--- config.mk ---
export PLATFORM = asap7
export DESIGN_NAME = debounce_sync
export DESIGN_NICKNAME = d
export VERILOG_FILES = /design/src/rtl/debounce_sync.sv
export SDC_FILE = /design/constraint.sdc
export NUM_CORES = 1
export LEC_CHECK = 0
export ABC_CLOCK_PERIOD_IN_PS = 920
export BUFFER_PORTS_ARGS = -buffer_cell BUFx2_ASAP7_75t_R
export CELL_PAD_IN_SITES_DETAIL_PLACEMENT = 1
export CELL_PAD_IN_SITES_GLOBAL_PLACEMENT = 1
export CORE_ASPECT_RATIO = 1.1
export CORE_MARGIN = 1
export CORE_UTILIZATION = 45
export CORNER = WC
export CTS_CLUSTER_SIZE = 14
export DETAILED_ROUTE_END_ITERATION = 10
export PLACE_DENSITY = 0.79
export SKIP_CTS_REPAIR_TIMING = 1
export SLEW_MARGIN = 10
export SYNTH_ARGS = -nofsm -noshare
export SYNTH_HDL_FRONTEND = slang
export SYNTH_SLANG_ARGS = --single-unit
--- constraint.sdc ---
# times in ps, capacitances in fF
create_clock -name clk -period 920 [get_ports clk]
set_input_delay 0 -clock clk [delete_from_list [all_inputs] [get_ports clk]]
set_output_delay 0 -clock clk [all_outputs]
set_load 1 [all_outputs]
--- src/rtl/debounce_sync.sv ---
// -----------------------------------------------------------------------------
// debounce_sync
//
// Purpose:
//   Debounces a raw asynchronous level input (button, slow control line).
//   The input first crosses into the clk domain through a two-flop
//   synchronizer. A four-state FSM then accepts a new level only after it
//   has been seen on DEBOUNCE_CYCLES+1 consecutive post-sync edges: the
//   entry edge plus DEBOUNCE_CYCLES pending edges. A pending transition that
//   sees the old level again is aborted and counted in a saturating glitch
//   counter.
//
// Parameters:
//   DEBOUNCE_CYCLES  pending edges required to accept a new level (1..255)
//   GLITCH_W         width of the aborted-transition counter
//
// Ports:
//   clk         in   system clock, rising edge
//   reset       in   asynchronous active-low reset, clears all state
//   din         in   raw asynchronous level, may bounce
//   dout        out  registered debounced level
//   rise        out  one-cycle pulse with dout 0->1
//   fall        out  one-cycle pulse with dout 1->0
//   busy        out  high while a transition is pending
//   glitch_cnt  out  saturating count of aborted pending transitions
// -----------------------------------------------------------------------------
module debounce_sync #(
   parameter int unsigned DEBOUNCE_CYCLES = 4,
   parameter int unsigned GLITCH_W        = 8
) (
   input  logic                clk,
   input  logic                reset,
   input  logic                din,
   output logic                dout,
   output logic                rise,
   output logic                fall,
   output logic                busy,
   output logic [GLITCH_W-1:0] glitch_cnt
);

   // Counter just wide enough to hold DEBOUNCE_CYCLES.
   localparam int unsigned CW = $clog2(DEBOUNCE_CYCLES + 1);

   // Last pending count before acceptance; the pending state is entered
   // with cnt=0, so DEBOUNCE_CYCLES pending edges end at this value.
   localparam logic [CW-1:0] CNT_LAST = CW'(DEBOUNCE_CYCLES - 1);

   localparam logic [GLITCH_W-1:0] GLITCH_MAX = '1;

   typedef enum logic [1:0] {
      STABLE_LO = 2'd0,
      PEND_HI   = 2'd1,
      STABLE_HI = 2'd2,
      PEND_LO   = 2'd3
   } state_t;

   // ---------------------------------------------------------------------------
   // Synchronizer
   // ---------------------------------------------------------------------------
   logic sync1_q;
   logic sync2_q;
   logic s;

   always_ff @(posedge clk or negedge reset) begin
      if (!reset) begin
         sync1_q <= 1'b0;
         sync2_q <= 1'b0;
      end else begin
         sync1_q <= din;
         sync2_q <= sync1_q;
      end
   end

   // Only the second flop feeds the FSM; sync1_q may be metastable.
   assign s = sync2_q;

   // ---------------------------------------------------------------------------
   // FSM and output registers
   // ---------------------------------------------------------------------------
   state_t              state_q, state_d;
   logic [CW-1:0]       cnt_q,   cnt_d;
   logic                dout_q,  dout_d;
   logic                rise_q,  rise_d;
   logic                fall_q,  fall_d;
   logic                busy_q,  busy_d;
   logic [GLITCH_W-1:0] glitch_q, glitch_d;
   logic [GLITCH_W-1:0] glitch_inc;

   // Saturating increment: an abort at full scale leaves the count alone.
   assign glitch_inc = (glitch_q == GLITCH_MAX) ? glitch_q
                                                : glitch_q + GLITCH_W'(1);

   always_comb begin
      state_d  = state_q;
      cnt_d    = cnt_q;
      dout_d   = dout_q;
      rise_d   = 1'b0;
      fall_d   = 1'b0;
      glitch_d = glitch_q;

      unique case (state_q)
         STABLE_LO: begin
            if (s) begin
               state_d = PEND_HI;
               cnt_d   = '0;
            end
         end

         PEND_HI: begin
            if (!s) begin
               // Bounced back before acceptance.
               state_d  = STABLE_LO;
               cnt_d    = '0;
               glitch_d = glitch_inc;
            end else if (cnt_q == CNT_LAST) begin
               state_d = STABLE_HI;
               cnt_d   = '0;
               dout_d  = 1'b1;
               rise_d  = 1'b1;
            end else begin
               cnt_d = cnt_q + CW'(1);
            end
         end

         STABLE_HI: begin
            if (!s) begin
               state_d = PEND_LO;
               cnt_d   = '0;
            end
         end

         PEND_LO: begin
            if (s) begin
               state_d  = STABLE_HI;
               cnt_d    = '0;
               glitch_d = glitch_inc;
            end else if (cnt_q == CNT_LAST) begin
               state_d = STABLE_LO;
               cnt_d   = '0;
               dout_d  = 1'b0;
               fall_d  = 1'b1;
            end else begin
               cnt_d = cnt_q + CW'(1);
            end
         end

         default: begin
            state_d = STABLE_LO;
            cnt_d   = '0;
         end
      endcase

      // busy is registered from the next state so it lines up with state_q.
      busy_d = (state_d == PEND_HI) || (state_d == PEND_LO);
   end

   always_ff @(posedge clk or negedge reset) begin
      if (!reset) begin
         state_q  <= STABLE_LO;
         cnt_q    <= '0;
         dout_q   <= 1'b0;
         rise_q   <= 1'b0;
         fall_q   <= 1'b0;
         busy_q   <= 1'b0;
         glitch_q <= '0;
      end else begin
         state_q  <= state_d;
         cnt_q    <= cnt_d;
         dout_q   <= dout_d;
         rise_q   <= rise_d;
         fall_q   <= fall_d;
         busy_q   <= busy_d;
         glitch_q <= glitch_d;
      end
   end

   assign dout       = dout_q;
   assign rise       = rise_q;
   assign fall       = fall_q;
   assign busy       = busy_q;
   assign glitch_cnt = glitch_q;

   // ---------------------------------------------------------------------------
   // Structural properties
   // ---------------------------------------------------------------------------
   a_no_dual_pulse: assert property (@(posedge clk) disable iff (!reset)
      !(rise_q && fall_q));

   a_rise_tracks_dout: assert property (@(posedge clk) disable iff (!reset)
      rise_q |-> dout_q);

   a_fall_tracks_dout: assert property (@(posedge clk) disable iff (!reset)
      fall_q |-> !dout_q);

endmodule

==> impl_results.html, run 1 <==
<table>
<tr><th>Metric</th><th>Value</th></tr>
<tr><th colspan="2">Status</th></tr>
<tr><td>Status</td><td>finished, final reports clean</td></tr>
<tr><th colspan="2">Placed design</th></tr>
<tr><td>RePlAce Congestion</td><td>0.4992</td></tr>
<tr><td>Number of port buffers</td><td>14</td></tr>
<tr><td>Post-DP HPWL</td><td>around 160 microns</td></tr>
<tr><th colspan="2">Setup path</th></tr>
<tr><td>Critical Setup Path Class</td><td>reg2reg</td></tr>
<tr><td>Data arrival time of the critical path</td><td>just over 400 ps</td></tr>
<tr><td>Crit path capture type</td><td>flop</td></tr>
<tr><td>Data required time of the critical path</td><td>956 ps</td></tr>
<tr><td>Reg-to-Reg Start</td><td>s</td></tr>
<tr><td>Crit path launch type</td><td>flop</td></tr>
<tr><td>Critical Path Fanout Max</td><td>5</td></tr>
<tr><td>Startpoint of the most critical setup path</td><td>s</td></tr>
<tr><th colspan="2">Yosys</th></tr>
<tr><td>Number of warning messages in the yosys log</td><td>1</td></tr>
<tr><td>Flops &amp; latches, synth</td><td>18</td></tr>
<tr><td>Synth Area per Inst</td><td>0.1594 sq um</td></tr>
<tr><td>Number of standard cells after synthesis</td><td>77</td></tr>
<tr><td>Distinct cell type count of the synthesized netlist</td><td>27</td></tr>
<tr><td>Sequential share of the synthesized area</td><td>0.5558</td></tr>
<tr><td>Post-synthesis instance area</td><td>approximately 12 sq um</td></tr>
<tr><th colspan="2">Drt</th></tr>
<tr><td>Routed vias/inst</td><td>approximately 5.1</td></tr>
<tr><td>First-pass iteration count of the detailed router</td><td>2</td></tr>
<tr><td>Wirelength per Cell</td><td>1.353 microns</td></tr>
<tr><td>Detailed router's first-iteration violation count</td><td>28</td></tr>
<tr><td>Total routed wirelength</td><td>211 microns</td></tr>
<tr><td>Routed vias</td><td>799</td></tr>
<tr><td>DRC violations left</td><td>0</td></tr>
<tr><td>Number of nets still failing antenna checks after routing</td><td>0</td></tr>
<tr><th colspan="2">Clock tree</th></tr>
<tr><td>Longest Clk Path Bufs</td><td>2</td></tr>
<tr><td>TritonCTS clock tree</td><td>built</td></tr>
<tr><td>Clock-pin slew of the registers on the worst-case setup and hold paths</td><td>between 40 and 50 ps</td></tr>
<tr><td>Sink Count</td><td>18</td></tr>
<tr><td>Source-to-sink clock delay at the later pin of the worst-skew pair</td><td>66 ps</td></tr>
<tr><td>Number of clock buffers inserted by TritonCTS</td><td>3</td></tr>
<tr><td>Total number of H-tree levels</td><td>1</td></tr>
<tr><td>Buffer type at the clock tree root</td><td>BUFx2_ASAP7_75t_R</td></tr>
<tr><th colspan="2">Power and ir drop</th></tr>
<tr><td>Pwr dens</td><td>4256 nW/um^2</td></tr>
<tr><td>Share of total power consumed by net switching</td><td>0.3845</td></tr>
<tr><td>Net switching power</td><td>~0.026 mW</td></tr>
<tr><td>Cell-internal power</td><td>0.04169 mW</td></tr>
<tr><td>Peak ir drop on the vdd network</td><td>between 1500 and 2000 uV</td></tr>
<tr><td>Clock share of power</td><td>0.162</td></tr>
<tr><td>Comb pwr share</td><td>0.401</td></tr>
<tr><td>Overall power after layout</td><td>0.06795 mW</td></tr>
<tr><td>Leakage power</td><td>between 100 and 150 nW</td></tr>
<tr><td>Part of the total power dissipated in sequential elements</td><td>0.437</td></tr>
<tr><th colspan="2">Floorplan</th></tr>
<tr><td>Die W</td><td>around 7.0 microns</td></tr>
<tr><td>Starting density of the core</td><td>0.4870</td></tr>
<tr><td>Area of the core</td><td>25.21 sq um</td></tr>
<tr><td>Standard-cell row count</td><td>19</td></tr>
<tr><td>Die height</td><td>7.478 microns</td></tr>
<tr><td>Die area</td><td>52.20 sq um</td></tr>
<tr><td>I/O Pins</td><td>15</td></tr>
<tr><th colspan="2">Global routing</th></tr>
<tr><td>Vias in the first global route</td><td>744</td></tr>
<tr><td>GRT Overall Usage</td><td>0.04899</td></tr>
<tr><td>Maximum number of pins on one net before global-route repair</td><td>19</td></tr>
<tr><td>First-pass GRT wire length</td><td>330 microns</td></tr>
<tr><td>Sum of overflow across all layers after global routing</td><td>0</td></tr>
<tr><th colspan="2">Final layout</th></tr>
<tr><td>Antenna cells</td><td>0</td></tr>
<tr><td>Area growth from synthesis to final layout</td><td>30.05%</td></tr>
<tr><td>Filler cell count</td><td>193</td></tr>
<tr><td>Final core utilization</td><td>0.6333</td></tr>
<tr><td>Nets@finish</td><td>122</td></tr>
<tr><td>Fraction of final layout cells with drive strength greater than 1</td><td>0.3475</td></tr>
<tr><th colspan="2">Worst hold path</th></tr>
<tr><td>Worst min-delay path category</td><td>in2async</td></tr>
<tr><th colspan="2">STA</th></tr>
<tr><td>Setup violations, final</td><td>0</td></tr>
<tr><td>Final Max Slew Viols</td><td>0</td></tr>
<tr><td>Final Hold Viols</td><td>0</td></tr>
<tr><td>Maximum operating frequency</td><td>2.640 GHz</td></tr>
<tr><td>Portion of the clock cycle consumed by the worst path in the final layout</td><td>0.4117</td></tr>
<tr><td>Setup TNS Final</td><td>0 ps</td></tr>
<tr><td>Setup repair after global routing missed its margin</td><td>false</td></tr>
<tr><td>Post-route worst hold slack</td><td>between 5 and 6 ps</td></tr>
<tr><td>Relative slew margins</td><td>0.6372</td></tr>
<tr><td>Minimum clock period after layout</td><td>378.8 ps</td></tr>
<tr><td>Slew at the pin closest to its max-slew limit</td><td>around 120 ps</td></tr>
<tr><td>Worst clock skew</td><td>6.590 ps</td></tr>
<tr><th colspan="2">Job</th></tr>
<tr><td>Max Cap Viol</td><td>0</td></tr>
</table>
worst max-delay path, stage by stage, from the launching register on:
cell	delay (ps)
DFFASRHQNx1_ASAP7_75t_R	128
XOR2x2_ASAP7_75t_R	68
OR5x1_ASAP7_75t_R	87
OA21x2_ASAP7_75t_R	46
AOI21x1_ASAP7_75t_R	18
final timing paths:
| check | cells past startpoint | endpoint | slack [ps] |
|---|---|---|---|
| max in group asynchronous | 4 | glitch_cnt[6] | 878 |
| min in group clk | 5 | sync1_q | 33 |
| worst min register to register | 1 | s | 70 |
| worst min-delay path | 4 | glitch_cnt[1] | 5 |
| worst max-delay path | 4 | glitch_cnt[4] | 541 |
| worst max register to register | 4 | glitch_cnt[4] | 541 |
kinds of logic (layout without fill, tap and decap cells):
| kind of cell | after synthesis | in the layout | share of synthesized area |
|---|---|---|---|
| flip-flops | 18 | 18 | 0.5558 |
| other | 1 | 18 | 0.003563 |
| XOR/XNOR | 4 | 4 | 0.05344 |
| buffers and inverters | 18 | 42 | 0.07126 |
| AND/OR/NAND/NOR | 23 | 23 | 0.1960 |
| AO/OA/AOI/OAI | 13 | 13 | 0.1200 |
power groups by stage:
stage | sequential [mW] | clock [mW] | combinational (mW)
floorplan | 0.0282 | 0 | 0.0218
CTS | 0.0297 | 0.0111 | 0.0269
finish | 0.0297 | 0.0110 | 0.0272
global route | 0.0302 | 0.0117 | 0.0289
global placement | 0.0300 | 0 | 0.0261
detailed placement | 0.0302 | 0 | 0.0267
per-layer routing:
metal | wire, microns | share of wire | track usage | vias up
M1 | - | - | - | 308
M2 | 82 | 0.39 | 0.1042 | 447
M3 | 106 | 0.50 | 0.09641 | 34
M4 | 13 | 0.062 | 0.01741 | 10
M5 | 8 | 0.038 | 0.02228 | 0
M6 | 0 | 0 | 0 | 0
M7 | 0 | 0 | 0 | -
flip-flops by register name, summed over array words and instances (netlist names):
register	cells
s	1
sync1_q	1
state_q	2
cnt_q	3
fall	1
rise	1
dout	1
glitch_cnt	8
area by class of cell:
type                            count  area (sq um)  share of cell area
Clock buffer                        4        0.3937             0.02466
Tie cell                           18        0.7873             0.04932
Inverter                           17        0.7873             0.04932
Sequential cell                    18         6.823              0.4274
Timing Repair Buffer               21         1.531             0.09589
Multi-Input combinational cell     40         4.534              0.2840
Tap cell                           38         1.108             0.06941
through the flow:
| stage | worst slack, ps | instances | area, sq um |
|---|---|---|---|
| floorplan | 563.3 | 94 | 13.02 |
| global placement | 555.2 | 145 | 15.06 |
| detailed placement | 551.1 | 145 | 15.06 |
| CTS | 543.0 | 149 | 15.45 |
| global route | 533.6 | 156 | 15.97 |
| finish | 541.2 | 156 | 15.97 |
cell usage in the layout, fill, tap and decap left out, drive strengths merged, types with 2 or more instances in the layout:
master      n
AOI21       4
XNOR2       3
INV        17
TIEHI      18
NOR2        4
AND3        4
OA21        3
AO21        2
BUF        25
OR5         2
NAND2       4
DFFASRHQN  18
AOI22       2
OR3         3
Yosys cell counts, drive strengths merged:
| library cell | count | area (sq um) |
|---|---|---|
| NAND2 | 4 | 0.3499 |
| AO21 | 2 | 0.1750 |
| OR2 | 1 | 0.08748 |
| OR5 | 2 | 0.2333 |
| AND2 | 1 | 0.08748 |
| NOR2 | 4 | 0.3499 |
| AND3 | 4 | 0.4957 |
| INV | 17 | 0.7873 |
| XOR2 | 1 | 0.1604 |
| OAI21 | 1 | 0.1166 |
| AOI21 | 4 | 0.4666 |
| OA211 | 1 | 0.1166 |
| TIEHI | 1 | 0.04374 |
| XNOR2 | 3 | 0.4957 |
| OA21 | 3 | 0.3062 |
| OR3 | 3 | 0.2624 |
| DFFASRHQN | 18 | 6.823 |
| NAND3 | 1 | 0.1604 |
| AOI22 | 2 | 0.2916 |
| OR4 | 1 | 0.1166 |
| NOR3 | 1 | 0.1604 |
| AND4 | 1 | 0.1021 |
| BUF | 1 | 0.08748 |
Note: power is estimated with default switching activity, not from simulation.
==> run 2, diff against run 1 <==
--- a/config.mk
+++ b/config.mk
@@ -5,17 +5,17 @@
 export SDC_FILE = /design/constraint.sdc
 export NUM_CORES = 1
 export LEC_CHECK = 0
-export ABC_CLOCK_PERIOD_IN_PS = 920
+export ABC_CLOCK_PERIOD_IN_PS = 324
 export BUFFER_PORTS_ARGS = -buffer_cell BUFx2_ASAP7_75t_R
 export CELL_PAD_IN_SITES_DETAIL_PLACEMENT = 1
 export CELL_PAD_IN_SITES_GLOBAL_PLACEMENT = 1
 export CORE_ASPECT_RATIO = 1.1
 export CORE_MARGIN = 1
-export CORE_UTILIZATION = 45
+export CORE_UTILIZATION = 40
 export CORNER = WC
 export CTS_CLUSTER_SIZE = 14
 export DETAILED_ROUTE_END_ITERATION = 10
-export PLACE_DENSITY = 0.79
+export PLACE_DENSITY = 0.75
 export SKIP_CTS_REPAIR_TIMING = 1
 export SLEW_MARGIN = 10
 export SYNTH_ARGS = -nofsm -noshare
==> constraint.sdc (replaced) <==
# times in ps, capacitances in fF
create_clock -name clk -period 324 [get_ports clk]
set_input_delay 0 -clock clk [delete_from_list [all_inputs] [get_ports clk]]
set_output_delay 0 -clock clk [all_outputs]
set_load 1 [all_outputs]
==> run 2 against run 1 <==
The run now ends with setup timing unresolved; die area is 9.0% higher; combinational power rose to 3.9 times the previous value; critical path depth is the same; core utilization shrank 4.7 points; sequential cell count stayed put; clock-buffer cell count unchanged; non-clock buffer count increased by 16; wire length is 7.1% higher; register-to-register slack lost 560 ps; via count rose by 9.8%; clock power grew to 2.8 times the previous value; critical endpoint unchanged; largest cell class unchanged; largest power group is now combinational cells.
==> impl_results.html, run 2 (synthesis gave the netlist of run 1 again) <==
<table>
<tr><th>Metric</th><th>Value</th></tr>
<tr><th colspan="2">Drt</th></tr>
<tr><td>First-pass iteration count of the detailed router</td><td>3 (+1)</td></tr>
<tr><td>Routed vias/inst</td><td>4.983 (-2.7%)</td></tr>
<tr><td>DRC violations left</td><td>0 (unchanged)</td></tr>
<tr><td>Number of nets still failing antenna checks after routing</td><td>0 (unchanged)</td></tr>
<tr><td>Detailed router's first-iteration violation count</td><td>14 (-50%)</td></tr>
<tr><td>Routed vias</td><td>877 (+9.8%)</td></tr>
<tr><td>Total routed wirelength</td><td>226 microns (+7.1%)</td></tr>
<tr><td>Wirelength per Cell</td><td>1.284 microns (-5.1%)</td></tr>
<tr><th colspan="2">Final layout</th></tr>
<tr><td>Antenna cells</td><td>0 (unchanged)</td></tr>
<tr><td>Multi-input combinational cell area</td><td>4.593 sq um (+1.3%)</td></tr>
<tr><td>Nets@finish</td><td>138 (+13%)</td></tr>
<tr><td>Area growth from synthesis to final layout</td><td>41.81%</td></tr>
<tr><td>Fraction of final layout cells with drive strength greater than 1</td><td>0.4328 (+0.08538)</td></tr>
<tr><td>Filler cell count</td><td>224 (+16%)</td></tr>
<tr><td>Storage cell area</td><td>6.823 sq um (unchanged)</td></tr>
<tr><td>Most common cell after layout, fill and taps aside</td><td>BUFx2_ASAP7_75t_R</td></tr>
<tr><td>Flip-flop count of the largest register, all copies and words added</td><td>8 (unchanged)</td></tr>
<tr><td>Final core utilization</td><td>0.5862 (-0.04716)</td></tr>
<tr><td>Most used cells in the layout excluding fill and tap cells</td><td>37 x BUFx2_ASAP7_75t_R, 18 x DFFASRHQNx1_ASAP7_75t_R, 18 x TIEHIx1_ASAP7_75t_R</td></tr>
<tr><th colspan="2">Floorplan</th></tr>
<tr><td>Die W</td><td>7.282 microns (+4.3%)</td></tr>
<tr><td>I/O Pins</td><td>15 (unchanged)</td></tr>
<tr><td>Die height</td><td>7.810 microns (+4.4%)</td></tr>
<tr><td>Starting density of the core</td><td>0.4133 (-0.07362)</td></tr>
<tr><td>Standard-cell row count</td><td>21 (+2)</td></tr>
<tr><td>Area of the core</td><td>29.70 sq um (+18%)</td></tr>
<tr><td>Die area</td><td>56.87 sq um (+9.0%)</td></tr>
<tr><th colspan="2">Global routing</th></tr>
<tr><td>First-pass GRT wire length</td><td>371 microns (+12%)</td></tr>
<tr><td>Vias in the first global route</td><td>847 (+14%)</td></tr>
<tr><td>Sum of overflow across all layers after global routing</td><td>0 (unchanged)</td></tr>
<tr><td>GRT Overall Usage</td><td>0.05315 (+0.004154)</td></tr>
<tr><td>Maximum number of pins on one net before global-route repair</td><td>19 (unchanged)</td></tr>
<tr><th colspan="2">STA</th></tr>
<tr><td>Slew at the pin closest to its max-slew limit</td><td>119.7 ps (+3.602 ps)</td></tr>
<tr><td>Setup WS post-layout</td><td>-14.91 ps (-556.1 ps)</td></tr>
<tr><td>Maximum operating frequency</td><td>2.951 GHz (+12%)</td></tr>
<tr><td>Final Hold Viols</td><td>0 (unchanged)</td></tr>
<tr><td>Setup violations, final</td><td>7 (+7)</td></tr>
<tr><td>Post-route worst hold slack</td><td>7.069 ps (+2.024 ps)</td></tr>
<tr><td>Worst clock skew</td><td>6.789 ps (+0.1996 ps)</td></tr>
<tr><td>Setup repair after global routing missed its margin</td><td>true</td></tr>
<tr><td>Portion of the clock cycle consumed by the worst path in the final layout</td><td>1.046 (+0.6343)</td></tr>
<tr><td>Minimum clock period after layout</td><td>338.9 ps (-39.86 ps)</td></tr>
<tr><td>Relative slew margins</td><td>0.6259 (-0.01126)</td></tr>
<tr><td>Final Max Slew Viols</td><td>0 (unchanged)</td></tr>
<tr><th colspan="2">Power and ir drop</th></tr>
<tr><td>Overall power after layout</td><td>0.2133 mW (+210%)</td></tr>
<tr><td>Leakage power</td><td>161.4 nW (+16%)</td></tr>
<tr><td>Pwr dens</td><td>12250 nW/um^2 (+190%)</td></tr>
<tr><td>Peak ir drop on the vdd network</td><td>6365 uV (+310%)</td></tr>
<tr><th colspan="2">Clock tree</th></tr>
<tr><td>Longest Clk Path Bufs</td><td>2 (unchanged)</td></tr>
<tr><td>Sink Count</td><td>18 (unchanged)</td></tr>
<tr><td>Buffer type at the clock tree root</td><td>BUFx2_ASAP7_75t_R</td></tr>
<tr><td>Source-to-sink clock delay at the later pin of the worst-skew pair</td><td>67 ps (about the same)</td></tr>
<tr><td>TritonCTS clock tree</td><td>built</td></tr>
<tr><td>Clock-pin slew of the registers on the worst-case setup and hold paths</td><td>49 ps (about the same)</td></tr>
<tr><td>Number of clock buffers inserted by TritonCTS</td><td>3 (unchanged)</td></tr>
<tr><td>Total number of H-tree levels</td><td>1 (unchanged)</td></tr>
<tr><th colspan="2">Setup path</th></tr>
<tr><td>Crit path launch type</td><td>flop</td></tr>
<tr><td>Critical Setup Path Class</td><td>reg2reg</td></tr>
<tr><td>Data required time of the critical path</td><td>363 ps (-594 ps)</td></tr>
<tr><td>Critical Path Fanout Max</td><td>3 (-2)</td></tr>
<tr><td>Data arrival time of the critical path</td><td>377 ps (-38 ps)</td></tr>
<tr><td>Crit path capture type</td><td>flop</td></tr>
<tr><th colspan="2">Placed design</th></tr>
<tr><td>Post-DP HPWL</td><td>173.6 microns (+9.7%)</td></tr>
<tr><td>Pre-CTS WS</td><td>-14.12 ps (-565.2 ps)</td></tr>
<tr><td>RePlAce Congestion</td><td>0.4857 (-2.7%)</td></tr>
<tr><td>Number of port buffers</td><td>14 (unchanged)</td></tr>
<tr><th colspan="2">Worst hold path</th></tr>
<tr><td>Worst min-delay path category</td><td>in2async</td></tr>
<tr><th colspan="2">Status</th></tr>
<tr><td>Status</td><td>finished, violations left</td></tr>
<tr><td>Violations in the final reports</td><td>setup timing</td></tr>
<tr><th colspan="2">Job</th></tr>
<tr><td>Max Cap Viol</td><td>0 (unchanged)</td></tr>
</table>
[run 2: changes by cell type in the layout (fill, tap and decap cells not counted)]
cell,change
BUFx2_ASAP7_75t_R,+13
BUFx3_ASAP7_75t_R,+2
BUFx6f_ASAP7_75t_R,+1
NAND2x1_ASAP7_75t_R,-1
NAND2x2_ASAP7_75t_R,+1
[run 2: critical path, cell delays in order (launching register included)]
cell and delay [ps]:
DFFASRHQNx1_ASAP7_75t_R 116, XOR2x2_ASAP7_75t_R 59, OR5x1_ASAP7_75t_R 73, OA21x2_ASAP7_75t_R 42, AOI21x1_ASAP7_75t_R 20
[run 2: layout make-up]
type                    count  share of cell area
clock buffers               4             0.02261
inverters                  17             0.04523
well taps                  42             0.07035
multi-input cells          40              0.2638
flip-flops and latches     18              0.3920
repair buffers             37              0.1608
tie cells                  18             0.04523
[run 2: path summary, 6_finish.rpt]
check	depth (start not counted)	from	to	slack, ps
setup / recovery	4	s	glitch_cnt[4]	-15
hold / removal	4	reset	cnt_q[0]	7
setup reg to reg	4	s	glitch_cnt[4]	-15
hold reg to reg	1	sync1_q	s	68
max in group asynchronous	4	reset	cnt_q[2]	280
min in group clk	5	din	sync1_q	32
[run 2: through the flow]
stage / cell area [sq um] / TNS (ps) / cells
6_report: 17.41 / -62.61 / 176
3_5_place_dp: 16.34 / -41.96 / 164
2_1_floorplan: 13.02 / -110.5 / 94
3_3_place_gp: 16.34 / -24.75 / 164
4_1_cts: 16.74 / -86.96 / 168
5_1_grt: 17.41 / -123.2 / 176
[run 2: power breakdown]
group	internal [mW]	total [mW]	switching [mW]
sequential	0.0645	0.0749	0.0103
clock	0.0155	0.0312	0.0157
combinational	0.0542	0.107	0.0529
total	0.134	0.213	0.0789
[run 2: metal layers]
metal  vias to the layer above  track usage  wire [microns]
M1                         341            -               -
M2                         492       0.1054              79
M3                          34       0.1080             117
M4                          10      0.02558              19
M5                           0      0.02285               9
M6                           0            0               0
M7                           -            0               0
==> run 3, diff against run 2 <==
--- a/config.mk
+++ b/config.mk
@@ -11,11 +11,13 @@
 export CELL_PAD_IN_SITES_GLOBAL_PLACEMENT = 1
 export CORE_ASPECT_RATIO = 1.1
 export CORE_MARGIN = 1
-export CORE_UTILIZATION = 40
+export CORE_UTILIZATION = 42
 export CORNER = WC
+export CTS_BUF_LIST = BUFx8_ASAP7_75t_R
 export CTS_CLUSTER_SIZE = 14
 export DETAILED_ROUTE_END_ITERATION = 10
-export PLACE_DENSITY = 0.75
+export GPL_ROUTABILITY_DRIVEN = 1
+export PLACE_DENSITY_LB_ADDON = 0.1
 export SKIP_CTS_REPAIR_TIMING = 1
 export SLEW_MARGIN = 10
 export SYNTH_ARGS = -nofsm -noshare
==> run 3 against run 2 <==
The flow finishes with violations (hold timing, setup timing); cell count unchanged; die area shrank 3.5%; power is 10% higher; worst hold slack got worse by 12 ps; core utilization is 5.7 points higher; setup slack better by 1.9 ps.
==> impl_results.html, run 3 (synthesis gave the netlist of run 1 again) <==
<table>
<tr><th>Metric</th><th>Value</th></tr>
<tr><th colspan="2">Setup path</th></tr>
<tr><td>Data arrival time of the critical path</td><td>371 ps (-7 ps)</td></tr>
<tr><td>Critical path's slowest cell</td><td>DFFASRHQNx1_ASAP7_75t_R</td></tr>
<tr><td>Crit-path max cell delay</td><td>107 ps (-9 ps)</td></tr>
<tr><td>Critical Path Fanout Max</td><td>4 (+1)</td></tr>
<tr><td>Worst path cell trace</td><td>XNOR2x2, OA211x2, AND3x2, XNOR2x1</td></tr>
<tr><td>Critical register-to-register path endpoint</td><td>glitch_cnt[2]</td></tr>
<tr><td>Crit path launch type</td><td>flop</td></tr>
<tr><td>Reg-to-Reg Start</td><td>s</td></tr>
<tr><td>Data required time of the critical path</td><td>358 ps (-5 ps)</td></tr>
<tr><td>Reg2reg path depth</td><td>4 (unchanged)</td></tr>
<tr><td>Critical Setup Path Class</td><td>reg2reg</td></tr>
<tr><td>R2R setup slack</td><td>-13 ps (+2 ps)</td></tr>
<tr><td>Crit path capture type</td><td>flop</td></tr>
<tr><th colspan="2">Floorplan</th></tr>
<tr><td>Starting density of the core</td><td>0.4479 (+0.03452)</td></tr>
<tr><td>Die area</td><td>54.86 sq um (-3.5%)</td></tr>
<tr><td>Die height</td><td>7.669 microns (-1.8%)</td></tr>
<tr><td>I/O Pins</td><td>15 (unchanged)</td></tr>
<tr><td>Standard-cell row count</td><td>20 (-4.8%)</td></tr>
<tr><td>Area of the core</td><td>27.41 sq um (-7.7%)</td></tr>
<tr><td>Die W</td><td>7.154 microns (-1.8%)</td></tr>
<tr><th colspan="2">Drt</th></tr>
<tr><td>DRC violations left</td><td>0 (unchanged)</td></tr>
<tr><td>Routed vias</td><td>909 (+3.6%)</td></tr>
<tr><td>Detailed router's first-iteration violation count</td><td>12 (-2)</td></tr>
<tr><td>Number of nets still failing antenna checks after routing</td><td>0 (unchanged)</td></tr>
<tr><td>Total routed wirelength</td><td>256 microns (+13%)</td></tr>
<tr><td>Wirelength per Cell</td><td>1.455 microns (+13%)</td></tr>
<tr><td>First-pass iteration count of the detailed router</td><td>2 (-1)</td></tr>
<tr><td>Routed vias/inst</td><td>5.165 (+3.6%)</td></tr>
<tr><th colspan="2">STA</th></tr>
<tr><td>Minimum clock period after layout</td><td>337.0 ps (-1.905 ps)</td></tr>
<tr><td>Setup repair after global routing missed its margin</td><td>true</td></tr>
<tr><td>Worst clock skew</td><td>2.333 ps (-4.457 ps)</td></tr>
<tr><td>Setup WS post-layout</td><td>-13.00 ps (+1.905 ps)</td></tr>
<tr><td>Relative slew margins</td><td>0.6300 (+0.004045)</td></tr>
<tr><td>Final Hold Viols</td><td>18 (+18)</td></tr>
<tr><td>Setup TNS Final</td><td>-41.89 ps (+20.73 ps)</td></tr>
<tr><td>Final Max Slew Viols</td><td>0 (unchanged)</td></tr>
<tr><td>Slew at the pin closest to its max-slew limit</td><td>118.4 ps (-1.294 ps)</td></tr>
<tr><td>Portion of the clock cycle consumed by the worst path in the final layout</td><td>1.040 (-0.005881)</td></tr>
<tr><td>Maximum operating frequency</td><td>2.967 GHz (+0.57%)</td></tr>
<tr><td>Post-route worst hold slack</td><td>-4.655 ps (-11.72 ps)</td></tr>
<tr><td>Setup violations, final</td><td>5 (-2)</td></tr>
<tr><th colspan="2">Final layout</th></tr>
<tr><td>Non-filler cells in the finished layout</td><td>176 (unchanged)</td></tr>
<tr><td>Cell area after layout</td><td>17.64 sq um (+1.3%)</td></tr>
<tr><td>Antenna cells</td><td>0 (unchanged)</td></tr>
<tr><td>Flip-flop count of the largest register, all copies and words added</td><td>8 (unchanged)</td></tr>
<tr><td>Most common cell after layout, fill and taps aside</td><td>BUFx2_ASAP7_75t_R</td></tr>
<tr><td>Nets@finish</td><td>140 (+1.4%)</td></tr>
<tr><td>Filler cell count</td><td>217 (-3.1%)</td></tr>
<tr><td>Area growth from synthesis to final layout</td><td>43.71%</td></tr>
<tr><td>Most used cells in the layout excluding fill and tap cells</td><td>39 x BUFx2_ASAP7_75t_R, 18 x DFFASRHQNx1_ASAP7_75t_R, 18 x TIEHIx1_ASAP7_75t_R</td></tr>
<tr><td>Fraction of final layout cells with drive strength greater than 1</td><td>0.4338 (+0.0009877)</td></tr>
<tr><th colspan="2">Clock tree</th></tr>
<tr><td>Source-to-sink clock delay at the later pin of the worst-skew pair</td><td>63 ps (-4 ps)</td></tr>
<tr><td>TritonCTS clock tree</td><td>built</td></tr>
<tr><td>Clock-pin slew of the registers on the worst-case setup and hold paths</td><td>22 ps (-28 ps)</td></tr>
<tr><td>Buffer type at the clock tree root</td><td>BUFx8_ASAP7_75t_R</td></tr>
<tr><td>Longest Clk Path Bufs</td><td>2 (unchanged)</td></tr>
<tr><td>Sink Count</td><td>18 (unchanged)</td></tr>
<tr><td>Total number of H-tree levels</td><td>1 (unchanged)</td></tr>
<tr><td>Number of clock buffers inserted by TritonCTS</td><td>3 (unchanged)</td></tr>
<tr><th colspan="2">Global routing</th></tr>
<tr><td>Global-route track usage on M3</td><td>0.1419 (+0.03390)</td></tr>
<tr><td>GR Layer Usage M2</td><td>0.1089 (+0.003523)</td></tr>
<tr><td>GRT Overall Usage</td><td>0.06141 (+0.008265)</td></tr>
<tr><td>GRT Max-Usage Layer</td><td>M3</td></tr>
<tr><td>Global routing usage on M4</td><td>0.02315 (-0.002435)</td></tr>
<tr><td>Vias in the first global route</td><td>886 (+4.6%)</td></tr>
<tr><td>Sum of overflow across all layers after global routing</td><td>0 (unchanged)</td></tr>
<tr><td>First-pass GRT wire length</td><td>409 microns (+10%)</td></tr>
<tr><td>Maximum number of pins on one net before global-route repair</td><td>19 (unchanged)</td></tr>
<tr><th colspan="2">Power and ir drop</th></tr>
<tr><td>Leakage power</td><td>167.2 nW (+3.6%)</td></tr>
<tr><td>Pwr dens</td><td>13330 nW/um^2 (+8.8%)</td></tr>
<tr><td>Peak ir drop on the vdd network</td><td>6281 uV (-1.3%)</td></tr>
<tr><th colspan="2">Status</th></tr>
<tr><td>Violations in the final reports</td><td>hold timing, setup timing</td></tr>
<tr><td>Status</td><td>finished, violations left</td></tr>
<tr><th colspan="2">Placed design</th></tr>
<tr><td>Post-DP HPWL</td><td>201.7 microns (+16%)</td></tr>
<tr><td>Pre-CTS WS</td><td>-13.57 ps (+0.5447 ps)</td></tr>
<tr><td>Instance count after placement with tap cells included</td><td>165 (+0.61%)</td></tr>
<tr><td>Number of port buffers</td><td>14 (unchanged)</td></tr>
<tr><td>Cell area after placement</td><td>16.43 sq um (+0.54%)</td></tr>
<tr><td>RePlAce Congestion</td><td>0.5118 (+5.4%)</td></tr>
<tr><th colspan="2">Worst hold path</th></tr>
<tr><td>Worst min-delay path category</td><td>in2async</td></tr>
<tr><th colspan="2">Job</th></tr>
<tr><td>Max Cap Viol</td><td>0 (unchanged)</td></tr>
</table>
-- run 3: worst max-delay path, delay by kind of cell (launching register included) --
family          cells  cell delay [ps]
compound gates      1               53
simple gates        1               53
flops               1              107
xor+xnor            2               94
-- run 3: stage by stage --
stage / util / total power, mW
final: 0.6436 / 0.2351
after global placement: 0.5995 / 0.1785
after global routing: 0.6436 / 0.2441
after detailed placement: 0.5995 / 0.1827
after CTS: 0.6250 / 0.2332
after floorplan: - / 0.1418
-- run 3: layout make-up --
cell class	instances	area, sq um	area share
well taps	40	1.166	0.06612
clock buffers	4	0.6998	0.03967
tie cells	18	0.7873	0.04463
multi-input cells	40	4.534	0.2570
repair buffers	39	2.843	0.1612
flip-flops and latches	18	6.823	0.3868
inverters	17	0.7873	0.04463
-- run 3: report_power, final --
part | internal [mW] | leakage, nW | switching (mW)
Clock | 0.0327 | 13.2 | 0.0167
Sequential | 0.0650 | 39.1 | 0.0107
Combinational | 0.0543 | 115 | 0.0555
-- run 3: per-layer routing --
layer  routed length (microns)  share of wire  up-vias
M1                           -              -      344
M2                          82           0.32      510
M3                         146           0.57       43
M4                          17          0.066       12
M5                          10          0.039        0
M6                           0              0        0
M7                           0              0        -
-- run 3: how the worst max path moves through the flow --
stage | startpoint | endpoint | slack [ps] | cells past startpoint
floorplan | s | glitch_cnt[4] | -28 | 4
global placement | state_q[1] | glitch_cnt[4] | -11 | 4
detailed placement | s | glitch_cnt[4] | -14 | 4
CTS | s | glitch_cnt[2] | -18 | 4
global route | s | glitch_cnt[2] | -18 | 4
finish | s | glitch_cnt[2] | -13 | 4
